<file path="src/rtl/cmpl_arb.sv">
// cmpl_arb -- completion arbiter feeding the ROB completion port.
//
// Merges completions from M execution units into one registered
// cmpl_vld/cmpl_id/cmpl_data stream. The ROB cannot stall, so each source
// owns a small in-order FIFO. A round-robin arbiter drains the FIFO heads at
// one completion per cycle.
//
// Ports:
//   clk, rst_n          clock (posedge) and asynchronous active-low reset
//   src_vld/id/data     per-source completion offer (slice i of each bus)
//   src_rdy             per-source accept: FIFO not full and no clear
//   clear               synchronous flush: empties FIFOs, resets pointer
//   cmpl_vld/id/data    registered completion toward the ROB
//   busy_r              registered: any FIFO non-empty or cmpl_vld set
//
// Optional feature macro: CMPL_ARB_BYPASS_EN
//   When defined and every FIFO is empty, incoming offers are arbitrated
//   directly, giving a latency of 1. The winning offer skips its FIFO.
module cmpl_arb #(
    parameter int M      = 4,
    parameter int N      = 16,
    parameter int CMPL_W = 32,
    parameter int DEPTH  = 2
) (
    input  logic                      clk,
    input  logic                      rst_n,
    input  logic [M-1:0]              src_vld,
    input  logic [M*$clog2(N)-1:0]    src_id,
    input  logic [M*CMPL_W-1:0]       src_data,
    output logic [M-1:0]              src_rdy,
    input  logic                      clear,
    output logic                      cmpl_vld,
    output logic [$clog2(N)-1:0]      cmpl_id,
    output logic [CMPL_W-1:0]         cmpl_data,
    output logic                      busy_r
);

    localparam int IW   = $clog2(N);
    localparam int PW   = $clog2(DEPTH);
    localparam int CNTW = $clog2(DEPTH + 1);
    localparam int MW   = $clog2(M);
    localparam int EW   = IW + CMPL_W;

    logic [M-1:0]    full;
    logic [M-1:0]    empty;
    logic [M-1:0]    push;
    logic [M-1:0]    pop;
    logic [M-1:0]    byp_win;
    logic [M-1:0]    cnt_nz_d;
    logic [EW-1:0]   head [M];

    logic [MW-1:0]   p_q, p_d;
    logic            cmpl_vld_q, cmpl_vld_d;
    logic [IW-1:0]   cmpl_id_q, cmpl_id_d;
    logic [CMPL_W-1:0] cmpl_data_q, cmpl_data_d;
    logic            busy_q, busy_d;

    logic [M-1:0]    cand;
    logic            use_byp;
    logic            grant_vld;
    logic [MW-1:0]   grant_idx;
    logic [IW-1:0]   sel_id;
    logic [CMPL_W-1:0] sel_data;

    // src_rdy depends only on registered occupancy and clear, never on src_vld.
    assign src_rdy = ~full & {M{~clear}};
    // A source that wins the bypass is delivered directly and must not also be queued.
    assign push    = src_vld & src_rdy & ~byp_win;

    // ---------------- per-source FIFOs ----------------
    for (genvar gi = 0; gi < M; gi++) begin : g_fifo
        logic [PW-1:0]   wptr_q, wptr_d;
        logic [PW-1:0]   rptr_q, rptr_d;
        logic [CNTW-1:0] cnt_q, cnt_d;
        logic [EW-1:0]   mem_q [DEPTH];

        assign full[gi]     = (cnt_q == CNTW'(DEPTH));
        assign empty[gi]    = (cnt_q == '0);
        assign head[gi]     = mem_q[rptr_q];
        assign cnt_nz_d[gi] = (cnt_d != '0);

        always_comb begin
            wptr_d = wptr_q;
            rptr_d = rptr_q;
            cnt_d  = cnt_q;
            if (clear) begin
                wptr_d = '0;
                rptr_d = '0;
                cnt_d  = '0;
            end else begin
                // DEPTH is a power of two, so the pointers wrap naturally.
                if (push[gi]) wptr_d = wptr_q + PW'(1);
                if (pop[gi])  rptr_d = rptr_q + PW'(1);
                case ({push[gi], pop[gi]})
                    2'b10:   cnt_d = cnt_q + CNTW'(1);
                    2'b01:   cnt_d = cnt_q - CNTW'(1);
                    default: cnt_d = cnt_q;
                endcase
            end
        end

        always_ff @(posedge clk or negedge rst_n) begin
            if (!rst_n) begin
                wptr_q <= '0;
                rptr_q <= '0;
                cnt_q  <= '0;
            end else begin
                wptr_q <= wptr_d;
                rptr_q <= rptr_d;
                cnt_q  <= cnt_d;
            end
        end

        // Storage has no reset; occupancy alone defines which entries are valid.
        always_ff @(posedge clk) begin
            if (push[gi]) mem_q[wptr_q] <= {src_id[gi*IW +: IW], src_data[gi*CMPL_W +: CMPL_W]};
        end
    end

    // ---------------- round-robin arbiter ----------------
    always_comb begin
        int idx;
        cand      = ~empty;
        use_byp   = 1'b0;
`ifdef CMPL_ARB_BYPASS_EN
        if ((&empty) && !clear) begin
            use_byp = 1'b1;
            cand    = src_vld;
        end
`endif
        grant_vld = 1'b0;
        grant_idx = '0;
        idx       = 0;
        for (int k = 0; k < M; k++) begin
            idx = int'(p_q) + k;
            if (idx >= M) idx = idx - M;
            if (!grant_vld && cand[idx]) begin
                grant_vld = 1'b1;
                grant_idx = MW'(idx);
            end
        end
        if (clear) grant_vld = 1'b0;

        pop     = '0;
        byp_win = '0;
        if (grant_vld) begin
            if (use_byp) byp_win[grant_idx] = 1'b1;
            else         pop[grant_idx]     = 1'b1;
        end

        if (use_byp) begin
            sel_id   = src_id[grant_idx*IW +: IW];
            sel_data = src_data[grant_idx*CMPL_W +: CMPL_W];
        end else begin
            sel_id   = head[grant_idx][EW-1 -: IW];
            sel_data = head[grant_idx][CMPL_W-1:0];
        end

        if (clear)          p_d = '0;
        else if (grant_vld) p_d = (grant_idx == MW'(M - 1)) ? '0 : grant_idx + MW'(1);
        else                p_d = p_q;

        cmpl_vld_d  = grant_vld;
        cmpl_id_d   = grant_vld ? sel_id   : cmpl_id_q;
        cmpl_data_d = grant_vld ? sel_data : cmpl_data_q;
        busy_d      = (|cnt_nz_d) | cmpl_vld_d;
    end

    always_ff @(posedge clk or negedge rst_n) begin
        if (!rst_n) begin
            p_q         <= '0;
            cmpl_vld_q  <= 1'b0;
            cmpl_id_q   <= '0;
            cmpl_data_q <= '0;
            busy_q      <= 1'b0;
        end else begin
            p_q         <= p_d;
            cmpl_vld_q  <= cmpl_vld_d;
            cmpl_id_q   <= cmpl_id_d;
            cmpl_data_q <= cmpl_data_d;
            busy_q      <= busy_d;
        end
    end

    assign cmpl_vld  = cmpl_vld_q;
    assign cmpl_id   = cmpl_id_q;
    assign cmpl_data = cmpl_data_q;
    assign busy_r    = busy_q;

endmodule

</file>
<file path="config.mk">
export PLATFORM = asap7
export DESIGN_NAME = cmpl_arb
export DESIGN_NICKNAME = d
export VERILOG_FILES = /design/src/rtl/cmpl_arb.sv
export SDC_FILE = /design/constraint.sdc
export NUM_CORES = 1
export LEC_CHECK = 0
export BUFFER_PORTS_ARGS = -buffer_cell BUFx4_ASAP7_75t_R
export CAP_MARGIN = 30
export CELL_PAD_IN_SITES_DETAIL_PLACEMENT = 1
export CELL_PAD_IN_SITES_GLOBAL_PLACEMENT = 1
export CORE_MARGIN = 1.5
export CORE_UTILIZATION = 50
export CORNER = BC
export CTS_CLUSTER_DIAMETER = 25
export CTS_CLUSTER_SIZE = 24
export DETAILED_ROUTE_END_ITERATION = 6
export PLACE_DENSITY = 0.87
export SLEW_MARGIN = 20
export SYNTH_ARGS = -nofsm -noshare
export SYNTH_HDL_FRONTEND = slang
export SYNTH_SLANG_ARGS = --single-unit
</file>
<file path="constraint.sdc">
# times in ps, capacitances in fF
create_clock -name clk -period 695 [get_ports clk]
set_input_delay 0 -clock clk [delete_from_list [all_inputs] [get_ports clk]]
set_output_delay 0 -clock clk [all_outputs]
set_load 3 [all_outputs]
</file>
==> results.md, run 1 <==
- RSZ-0062 raised after global routing: no
- Gr ovfl total: 0
- Via count: 22.15k
- FMAX: 2242 MHz
- Sequential share of the synthesized area: 45.20%
- Antenna viol nets, final: 0
- Fill cells: 3777
- CP arrival: 502 ps
- Diode count: 0
- Die Area: 604.0 µm²
- GR M4 Demand/Resource: 3.488%
- GRT M2 Usage: 28.19%
- Post-DP HPWL: 4.324 mm
- First-pass GRT wire length: 10.42 mm
- Final core occ: 70.38%
- Flops & latches, synth: about 340
- Die Width: 24.58 µm
- Hold Crit Class: input port to flop
- Failing checks: hold timing
- Synth unique cells: 42
- Nets@finish: between 2k and 3k
- Initial Util: 50.65%
- WP data required: 751 ps
- Worst Max-Slew Pin Slew: around 240 ps
- Worst Setup End Kind: flop
- Storage cell area: 105.2 µm²
- Worst-path fanout max: 47
- Placer congestion estimate: 0.5878
- FF-to-FF Start: g_fifo[3].cnt_q[0]$_DFF_PN0_
- Area of the multi-input gates: about 110 µm²
- Resized Gates After CTS: 0
- Final hold slack: -4.549 ps
- Commonest non-fill, non-tap cells in the layout: BUFx2, AO21x1, NOR2x1
- Final Max Slew Viols: 0
- Core area: roughly 460 µm²
- Total routed wirelength: roughly 9.5 mm
- Reg-to-reg slack, setup: 249 ps
- Vias in the first global route: 17.78k
- Avg Cell Area, Syn: roughly 0.13 µm²
- Wire per inst: around 3.2 µm
- Synthesized area: 232.8 µm²
- Final Power: roughly 4.7 mW
- Leakage power: 192.6 nW
- CTS Root Cell: BUFx8
- Port bufs: 192
- Largest net degree at the start of global routing: just over 60
- Crit Path Class: flop to flop
- Fraction of layout instances using a drive strength above 1: between 40% and 50%
- Slew HR: 26.17%
- GRT Max-Usage Layer: M3
- Ys Warns: 1
- Row count: 79
- Min cycle time layout: 446.0 ps
- Post-route clock period utilization: ~64%
- Global routing usage on M3: a little under a third
- Clk buf depth: 3
- TritonRoute pass-1 iters: 4
- Clk sinks: around 340
- CP peak stage delay: 83 ps
- Worst skew pair latency: 72 ps
- Synth Flop Type: DFFHQNx1
- Final setup violation count: 0
- Clock transition at path regs: 23 ps
- DRT iter0 DRCs: 418
- Setup TNS: 0 ps
- Overall global routing resource usage: 13.54%
- Total CTS buffers: 18
- Startpoint types: flop
- M3 wire len: roughly 5.3 mm
- Pwr dens: 14420 nW/µm²
- Maximum VDD drop: 0.006144 V
- Crit path launch: g_fifo[3].cnt_q[0]$_DFF_PN0_
- H-tree levels: 1
- DR vias/cell: 7.445
- CP max-delay cell: INVx2
- Synth async-reset ratio: around 16%
- Outcome: complete, but fails checks
- Syn-to-layout area delta: 38.95%
- Min setup slack post-route: between 200 and 250 ps
- Die Ht: 24.58 µm
- Dpl ws: 295.2 ps
- Final Hold Viols: 6
- Min-Delay Startpoint: src_data[63]
- CTS tree: built
- Routed wl M4: 1.049 mm
- Final Skew: around 10 ps
- Max Cap Viol: 0
- CP cell instances: AND4x2, AND3x2, OR2x2, INVx2, NAND2x2, NOR2x1, AO21x1, AOI21x1, BUFx2
- Ports: 193
- Mapped Cells: 1784
- Commonest non-fill, non-tap cell in the layout: BUFx2
- WL M2: approximately 2.7 mm
- DRC viols: 0
cell type report:
cell class	count	area share, %
timing repair buffer	1085	27.39
multi-input combinational	1136	33.62
tie	56	0.7573
clock inverter	1	0.06762
tap	158	1.425
sequential	344	32.53
inverter	169	2.299
clock buffer	26	1.907
per-stage QoR:
stage / cell area (µm²) / instances / hold slack [ps]
CTS: 290.6 / 2527 / -50.94
floorplan: 235.2 / 1839 / -16.90
global placement: 248.5 / 2060 / 21.57
global route: 323.4 / 2975 / -3.681
finish: 323.4 / 2975 / -4.549
detailed placement: 253.4 / 2077 / 21.78
cells in the mapped netlist (all sizes together), types with 2 or more instances:
| cell | count | area, µm² |
|---|---|---|
| AOI211 | 2 | 0.3499 |
| XNOR2 | 7 | 1.123 |
| OR2 | 2 | 0.1750 |
| NOR2 | 298 | 26.07 |
| AND4 | 4 | 0.4228 |
| DFFASRHQN | 56 | 21.23 |
| XOR2 | 2 | 0.3208 |
| AOI22 | 5 | 0.7290 |
| NAND2 | 174 | 15.45 |
| AND2 | 32 | 2.916 |
| DFFHQN | 288 | 83.98 |
| OA21 | 81 | 8.267 |
| OA22 | 2 | 0.2916 |
| AOI21 | 14 | 1.633 |
| AO221 | 2 | 0.2916 |
| BUF | 134 | 11.52 |
| AO32 | 5 | 0.5832 |
| AND3 | 15 | 1.327 |
| OAI21 | 4 | 0.4666 |
| OA31 | 10 | 2.187 |
| INV | 169 | 7.407 |
| OR4 | 6 | 0.6124 |
| AO21 | 312 | 27.32 |
| OR3 | 30 | 2.624 |
| OA211 | 116 | 13.53 |
| AO33 | 10 | 1.458 |
worst max-delay path: cells and delay by family, from the launching register on:
kind	cells	cell delay (ps)
compound gates	2	34
buf+inv	2	99
flops	1	63
simple gates	5	209
logic make-up (layout without fill, tap and decap cells):
family / after synthesis / count (layout) / synth area share [%]
xor gates and xnor gates: 9 / 9 / 0.6201
and+or+nand+nor: 563 / 563 / 21.41
DFF: 344 / 344 / 45.20
AOI/OAI and AO/OA: 564 / 564 / 24.62
other: 1 / 56 / 0.01879
buffers and inverters: 303 / 1281 / 8.130
registers in the layout (all words and copies together), names as in the netlist:
name,cells
g_fifo.mem_q,288
cmpl_data,32
g_fifo.cnt_q,8
cmpl_id,4
g_fifo.rptr_q,4
g_fifo.wptr_q,4
p_q,2
busy_r,1
cmpl_vld,1
what timing repair did:
item | CTS | global route
endpoints found under the hold margin | 358 | 190
hold buffers | 423 | 447
endpoints found under the setup margin | 0 | 0
setup buffers | 0 | 0
per-layer routing:
layer,share of wire (%),up-vias
M1,-,7865
M3,56,1825
M5,4.6,0
M6,0,0
M2,29,12160
M7,0,-
M4,11,298
report_power, final:
group / internal (mW) / switching (mW)
combinational: 1.29 / 1.15
clock: 0.246 / 0.278
sequential: 1.36 / 0.340
total: 2.89 / 1.77
path summary, 6_finish.rpt:
kind / to / depth (start not counted)
max reg2reg: g_fifo[2].cnt_q[1]$_DFF_PN0_ / 9
min reg2reg: cmpl_data[10]$_DFFE_PN0P_ / 1
min in group asynchronous: cmpl_data[26]$_DFFE_PN0P_ / 5
max: g_fifo[2].cnt_q[1]$_DFF_PN0_ / 9
max in group asynchronous: cmpl_id[2]$_DFFE_PN0P_ / 5
min: g_fifo[1].mem_q[0][31]$_DFFE_PP_ / 6
No activity file was read; power rests on OpenSTA's default activity.
==> run 2: changes to the inputs <==
--- a/config.mk
+++ b/config.mk
@@ -10,12 +10,12 @@
 export CELL_PAD_IN_SITES_DETAIL_PLACEMENT = 1
 export CELL_PAD_IN_SITES_GLOBAL_PLACEMENT = 1
 export CORE_MARGIN = 1.5
-export CORE_UTILIZATION = 50
+export CORE_UTILIZATION = 47
 export CORNER = BC
 export CTS_CLUSTER_DIAMETER = 25
 export CTS_CLUSTER_SIZE = 24
 export DETAILED_ROUTE_END_ITERATION = 6
-export PLACE_DENSITY = 0.87
+export PLACE_DENSITY = 0.83
 export SLEW_MARGIN = 20
 export SYNTH_ARGS = -nofsm -noshare
 export SYNTH_HDL_FRONTEND = slang
==> constraint.sdc (replaced) <==
# times in ps, capacitances in fF
create_clock -name clk -period 450 [get_ports clk]
set_input_delay 0 -clock clk [delete_from_list [all_inputs] [get_ports clk]]
set_output_delay 0 -clock clk [all_outputs]
set_load 3 [all_outputs]
==> results.md, run 2 (synthesized netlist as in run 1, its figures left out) <==
- CP arrival: 383 ps (-119 ps)
- H-tree levels: 1 (unchanged)
- Outcome: complete, but fails checks
- Slew HR: 26.31% (+0.14 points)
- Final Skew: 10.35 ps (+0.2302 ps)
- DR vias/cell: 7.281 (-2.2%)
- Crit Path Class: flop to flop
- Wire per inst: 2.946 µm (-7.3%)
- Min cycle time layout: 317.8 ps (-128.2 ps)
- Post-route clock period utilization: 70.62% (+6.5 points)
- Hold Crit Class: input port to async pin
- Antenna viol nets, final: 0 (unchanged)
- Leakage power: 187.3 nW (-2.8%)
- Commonest non-fill, non-tap cells in the layout: BUFx2, AO21x1, NOR2x1
- Row count: 81 (+2.5%)
- First-pass GRT wire length: 10.43 mm (+0.17%)
- CP max-delay cell: DFFASRHQNx1
- Min setup slack post-route: 132.2 ps (-116.8 ps)
- Worst-path fanout max: 50 (+6.4%)
- Port bufs: 192 (unchanged)
- Failing checks: hold timing
- Max FFs per register: 288 (unchanged)
- Post-DP HPWL: 4.483 mm (+3.7%)
- CTS Root Cell: BUFx8
- Bufs and invs on worst path: 3 (+1)
- Commonest non-fill, non-tap cell in the layout: BUFx2
- Nets@finish: 2947 (-0.47%)
- Setup TNS: 0 ps (unchanged)
- Final Power: 7.017 mW (+50%)
- Largest delay contributor family on the critical path: buffers and inverters
- Die Ht: 25.25 µm (+2.8%)
- Ports: 193 (unchanged)
- Overall global routing resource usage: 12.96% (-0.58 points)
- Startpoint types: flop
- Fraction of layout instances using a drive strength above 1: 49.25% (-0.20 points)
- Gr ovfl total: 0 (unchanged)
- Postcts setup bufs: 0 (unchanged)
- Dpl ws: 149.2 ps (-146.0 ps)
- Worst Setup End Kind: flop
- Via count: 21.61k (-2.4%)
- FMAX: 3147 MHz (+40%)
- CP peak stage delay: 66 ps (-17 ps)
- Clk sinks: 344 (unchanged)
- Maximum VDD drop: 0.007004 V (+14%)
- Total CTS buffers: 18 (unchanged)
- Final hold slack: -9.825 ps (-5.276 ps)
- Final setup violation count: 0 (unchanged)
- Vias in the first global route: 17.77k (-0.023%)
- Final Hold Viols: 6 (unchanged)
- Largest reg by FF count: g_fifo.mem_q
- Final Max Slew Viols: 0 (unchanged)
- Die Area: 637.8 µm² (+5.6%)
- Max Cap Viol: 0 (unchanged)
- Worst skew pair latency: 72 ps (about the same)
- Diode count: 0 (unchanged)
- WP data required: 515 ps (-235 ps)
- Largest net degree at the start of global routing: 71 (+16%)
- Placer congestion estimate: 0.6347 (+8.0%)
- Placement Cell Area: 250.1 µm² (-1.3%)
- Pwr dens: 21960 nW/µm² (+52%)
- Clk buf depth: 3 (unchanged)
- Core area: 485.4 µm² (+5.6%)
- Syn-to-layout area delta: 37.26%
- TritonRoute pass-1 iters: 4 (unchanged)
- CTS tree: built
- Clock transition at path regs: 23 ps (about the same)
- Final std cell area, no fill: 319.5 µm² (-1.2%)
- Die Width: 25.25 µm (+2.8%)
- Total routed wirelength: 8.744 mm (-7.5%)
- DRT iter0 DRCs: 413 (-1.2%)
- Worst Max-Slew Pin Slew: 235.8 ps (-0.4473 ps)
- RSZ-0062 raised after global routing: no
- Resized Gates After CTS: 0 (unchanged)
- DRC viols: 0 (unchanged)
- Initial Util: 47.96% (-2.7 points)
- CP cell instances: INVx1, OA21x2, AND3x2, BUFx3, NOR2x1, AO21x1, BUFx2
-- run 2: cell count changes in the layout (fill, tap and decap cells not counted) --
cell	delta
BUFx16f	-12
BUFx3	+5
BUFx6f	+5
BUFx2	-5
BUFx12f	-3
BUFx10	-1
-- run 2: worst min-delay path, delay by kind of cell --
| family | cells | cell delay [ps] |
|---|---|---|
| buffers and inverters | 4 | 95 |
-- run 2: worst paths after layout --
check / from / to / slack (ps) / cells after the start
max in group asynchronous: rst_n / cmpl_data[21]$_DFFE_PN0P_ / 391 / 4
worst max-delay path: g_fifo[1].cnt_q[0]$_DFF_PN0_ / g_fifo[1].mem_q[0][11]$_DFFE_PP_ / 132 / 7
worst max register to register: g_fifo[1].cnt_q[0]$_DFF_PN0_ / g_fifo[1].mem_q[0][11]$_DFFE_PP_ / 132 / 7
worst min register to register: cmpl_data[10]$_DFFE_PN0P_ / cmpl_data[10]$_DFFE_PN0P_ / 39 / 1
worst min-delay path: rst_n / cmpl_data[11]$_DFFE_PN0P_ / -10 / 4
min in group clk: src_data[36] / g_fifo[1].mem_q[0][4]$_DFFE_PP_ / -3 / 6
-- run 2: layout make-up --
cell class / count / area, µm²
clock inverter: 1 / 0.2187
inverter: 169 / 7.436
clock buffer: 29 / 6.386
sequential: 344 / 105.2
tie: 56 / 2.449
fill: 3872 / 165.9
timing repair buffer: 1071 / 84.33
multi-input combinational: 1136 / 108.8
tap: 162 / 4.724
-- run 2: power breakdown --
group | total (mW) | internal (mW) | switching, mW | leakage [nW]
sequential | 2.63 | 2.10 | 0.525 | 51.3
combinational | 3.58 | 1.94 | 1.64 | 130
clock | 0.806 | 0.389 | 0.417 | 6.32
total | 7.02 | 4.43 | 2.59 | 187
-- run 2: layer usage --
| metal | up-vias | track usage (%) | wire length [µm] |
|---|---|---|---|
| M6 | 2 | 0 | 0 |
| M2 | 11830 | 28.49 | 2724 |
| M7 | - | 0.1916 | 12 |
| M4 | 257 | 3.807 | 965 |
| M1 | 7840 | - | - |
| M5 | 2 | 2.883 | 351 |
| M3 | 1678 | 27.67 | 4689 |
-- run 2: metrics by stage --
step,cells,util (%)
4_1_cts,2528,59.22
2_1_floorplan,1839,-
3_3_place_gp,2076,51.52
6_report,2968,65.83
5_1_grt,2968,65.83
3_5_place_dp,2076,51.52
-- run 2: repair_timing --
action / 4_1_cts / 5_1_grt
hold buffers: 422 / 440
hold endpoints to repair: 359 / 181
endpoints found under the setup margin: 0 / 0
==> run 3: changes to the inputs <==
--- a/config.mk
+++ b/config.mk
@@ -10,12 +10,12 @@
 export CELL_PAD_IN_SITES_DETAIL_PLACEMENT = 1
 export CELL_PAD_IN_SITES_GLOBAL_PLACEMENT = 1
 export CORE_MARGIN = 1.5
-export CORE_UTILIZATION = 47
+export CORE_UTILIZATION = 43
 export CORNER = BC
 export CTS_CLUSTER_DIAMETER = 25
 export CTS_CLUSTER_SIZE = 24
 export DETAILED_ROUTE_END_ITERATION = 6
-export PLACE_DENSITY = 0.83
+export PLACE_DENSITY = 0.8
 export SLEW_MARGIN = 20
 export SYNTH_ARGS = -nofsm -noshare
 export SYNTH_HDL_FRONTEND = slang
==> constraint.sdc (replaced) <==
# times in ps, capacitances in fF
create_clock -name clk -period 270 [get_ports clk]
set_input_delay 0 -clock clk [delete_from_list [all_inputs] [get_ports clk]]
set_output_delay 0 -clock clk [all_outputs]
set_load 3 [all_outputs]
==> results.md, run 3 (synthesized netlist as in run 1, its figures left out) <==
- Outcome: complete, but fails checks
- Failing checks: setup timing
- Pwr dens: 36040 nW/µm² (+64%)
- Final setup violation count: 3 (+3)
- RR Endpoint: cmpl_data[15]$_DFFE_PN0P_
- Leakage power: 194.6 nW (+3.9%)
- Wire per inst: 2.677 µm (-9.2%)
- Max FFs per register: 288 (unchanged)
- Final std cell area, no fill: 327.0 µm² (+2.3%)
- Min setup slack post-route: -2.915 ps (-135.1 ps)
- Core area: 532.9 µm² (+9.8%)
- Total CTS buffers: 18 (unchanged)
- Final Max Slew Viols: 0 (unchanged)
- Reg-to-reg slack, setup: -3 ps (-135 ps)
- Final Skew: 7.995 ps (-2.354 ps)
- CTS tree: built
- WP data required: 323 ps (-192 ps)
- Fraction of layout instances using a drive strength above 1: 50.52% (+1.3 points)
- Die Width: 26.27 µm (+4.0%)
- Maximum VDD drop: 0.01053 V (+50%)
- Via count: 21.26k (-1.6%)
- DR vias/cell: 6.975 (-4.2%)
- Final hold slack: 0.3070 ps (+10.13 ps)
- Startpoint types: flop
- Commonest non-fill, non-tap cells in the layout: BUFx2, AO21x1, NOR2x1
- Worst R2R Path Depth: 6 (-1)
- Port bufs: 192 (unchanged)
- Commonest non-fill, non-tap cell in the layout: BUFx2
- Final Power: 11.78 mW (+68%)
- Diode count: 0 (unchanged)
- Clk sinks: 344 (unchanged)
- FMAX: 3664 MHz (+16%)
- DRC viols: 0 (unchanged)
- TritonRoute pass-1 iters: 4 (unchanged)
- Fin cells: 3048 (+2.7%)
- Clock transition at path regs: 17 ps (-6 ps)
- First-pass GRT wire length: 10.06 mm (-3.6%)
- Worst skew pair latency: 70 ps (-2 ps)
- Hold Crit Class: input port to async pin
- Placement Cell Area: 255.2 µm² (+2.1%)
- RSZ-0062 raised after global routing: no
- Nets@finish: 3020 (+2.5%)
- CP max-delay cell: DFFASRHQNx1
- Global routing usage on M3: 24.42% (-3.3 points)
- Resized Gates After CTS: 0 (unchanged)
- GRT M2 Usage: 25.46% (-3.0 points)
- Worst-path fanout max: 46 (-8.0%)
- Final Hold Viols: 0 (-6)
- Largest net degree at the start of global routing: 57 (-20%)
- Switching share of power: 36.43% (-0.44 points)
- Min cycle time layout: 272.9 ps (-44.88 ps)
- Largest reg by FF count: g_fifo.mem_q
- Slew HR: 21.71% (-4.6 points)
- Die Ht: 26.27 µm (+4.0%)
- Die Area: 689.9 µm² (+8.2%)
- Total routed wirelength: 8.158 mm (-6.7%)
- Row count: 85 (+4.9%)
- Crit Path Class: flop to flop
- DRT iter0 DRCs: 445 (+7.7%)
- Clk buf depth: 3 (unchanged)
- Ports: 193 (unchanged)
- Clk pwr share: 11.3% (-0.2 points)
- Syn-to-layout area delta: 40.48%
- Max Cap Viol: 0 (unchanged)
- Overall global routing resource usage: 11.39% (-1.6 points)
- H-tree levels: 1 (unchanged)
- FF-to-FF Start: g_fifo[1].cnt_q[0]$_DFF_PN0_
- Worst Max-Slew Pin Slew: 250.5 ps (+14.72 ps)
- Combinational Power Share: 52.5% (+1.4 points)
- Initial Util: 43.68% (-4.3 points)
- NetSw: 4.294 mW (+66%)
- Placer congestion estimate: 0.5636 (-11%)
- Antenna viol nets, final: 0 (unchanged)
- DP Cell Count: 2124 (+2.3%)
- Pint: 7.491 mW (+69%)
- Vias in the first global route: 17.85k (+0.46%)
- GRT Max-Usage Layer: M2
- CP peak stage delay: 47 ps (-19 ps)
- Fill cells: 4158 (+7.4%)
- CTS Root Cell: BUFx8
- CP arrival: 326 ps (-57 ps)
- Post-DP HPWL: 4.544 mm (+1.4%)
- Gr ovfl total: 0 (unchanged)
- Seq pwr share: 36.2% (-1.2 points)
- GR M4 Demand/Resource: 2.538% (-1.3 points)
- CP cell instances: BUFx3, AND4x2, AND3x2, OR2x2, BUFx6f, OA31x2
- Setup TNS: -3.415 ps (-3.415 ps)
- Post-route clock period utilization: 101.1% (+30 points)
- Worst Setup End Kind: flop
==> run 3: changes by cell type in the layout (fill, tap and decap cells not counted), sizes merged <==
| cell | before | now |
|---|---|---|
| BUF | 1100 | 1172 |
==> run 3: area by class of cell <==
| type | count | area, µm² | area share (%) |
|---|---|---|---|
| multi-input cells | 1136 | 108.8 | 33.26 |
| flip-flops and latches | 344 | 105.2 | 32.18 |
| repair buffers | 1144 | 91.65 | 28.03 |
| inverters | 169 | 7.436 | 2.274 |
| clock buffers | 28 | 6.313 | 1.931 |
| well taps | 170 | 4.957 | 1.516 |
| tie cells | 56 | 2.449 | 0.7491 |
| clock inverters | 1 | 0.2187 | 0.06688 |
==> run 3: critical path: cells and delay by family (launching register included) <==
kind	cells	cell delay (ps)
AO/OA/AOI/OAI	1	45
buffers and inverters	2	40
flip-flops	1	47
AND/OR/NAND/NOR	3	83
==> run 3: layer usage <==
| layer | share of wire (%) | wire, µm |
|---|---|---|
| M7 | 0 | 0 |
| M3 | 54 | 4427 |
| M6 | 0 | 0 |
| M2 | 33 | 2701 |
| M4 | 9.0 | 733 |
| M5 | 3.6 | 295 |
==> run 3: power by group through the flow <==
stage	clock network [mW]	logic, mW	registers (mW)
final	1.33	6.18	4.27
after global routing	1.37	6.37	4.31
after CTS	1.32	5.66	4.24
after detailed placement	0	5.26	4.29
after global placement	0	5.20	4.27
after floorplan	0	4.50	4.19
==> run 3: worst max-delay path by stage <==
stage	startpoint	end	slack, ps	cells past startpoint
after detailed placement	g_fifo[0].cnt_q[0]$_DFF_PN0_	cmpl_data[16]$_DFFE_PN0P_	14	7
after floorplan	g_fifo[0].cnt_q[1]$_DFF_PN0_	cmpl_data[7]$_DFFE_PN0P_	34	8
after global routing	p_q[0]$_DFFE_PN0P_	cmpl_data[8]$_DFFE_PN0P_	3	7
final	g_fifo[1].cnt_q[0]$_DFF_PN0_	cmpl_data[15]$_DFFE_PN0P_	-3	6
after CTS	g_fifo[0].cnt_q[0]$_DFF_PN0_	cmpl_data[16]$_DFFE_PN0P_	9	7
after global placement	g_fifo[0].cnt_q[0]$_DFF_PN0_	cmpl_data[16]$_DFFE_PN0P_	19	6
==> run 3: metrics by stage <==
| stage | utilization (%) | setup WS, ps |
|---|---|---|
| 2_1_floorplan | - | 33.65 |
| 6_report | 61.36 | -2.915 |
| 3_3_place_gp | 47.89 | 18.96 |
| 4_1_cts | 55.04 | 8.670 |
| 5_1_grt | 61.36 | 3.149 |
| 3_5_place_dp | 47.89 | 14.26 |
==> run 3: what timing repair did <==
| item | 4_1_cts | 5_1_grt |
|---|---|---|
| endpoints found under the setup margin | 0 | 3 |
| setup buffers | 0 | 1 |
| hold buffers | 433 | 461 |
| hold endpoints to repair | 359 | 254 |
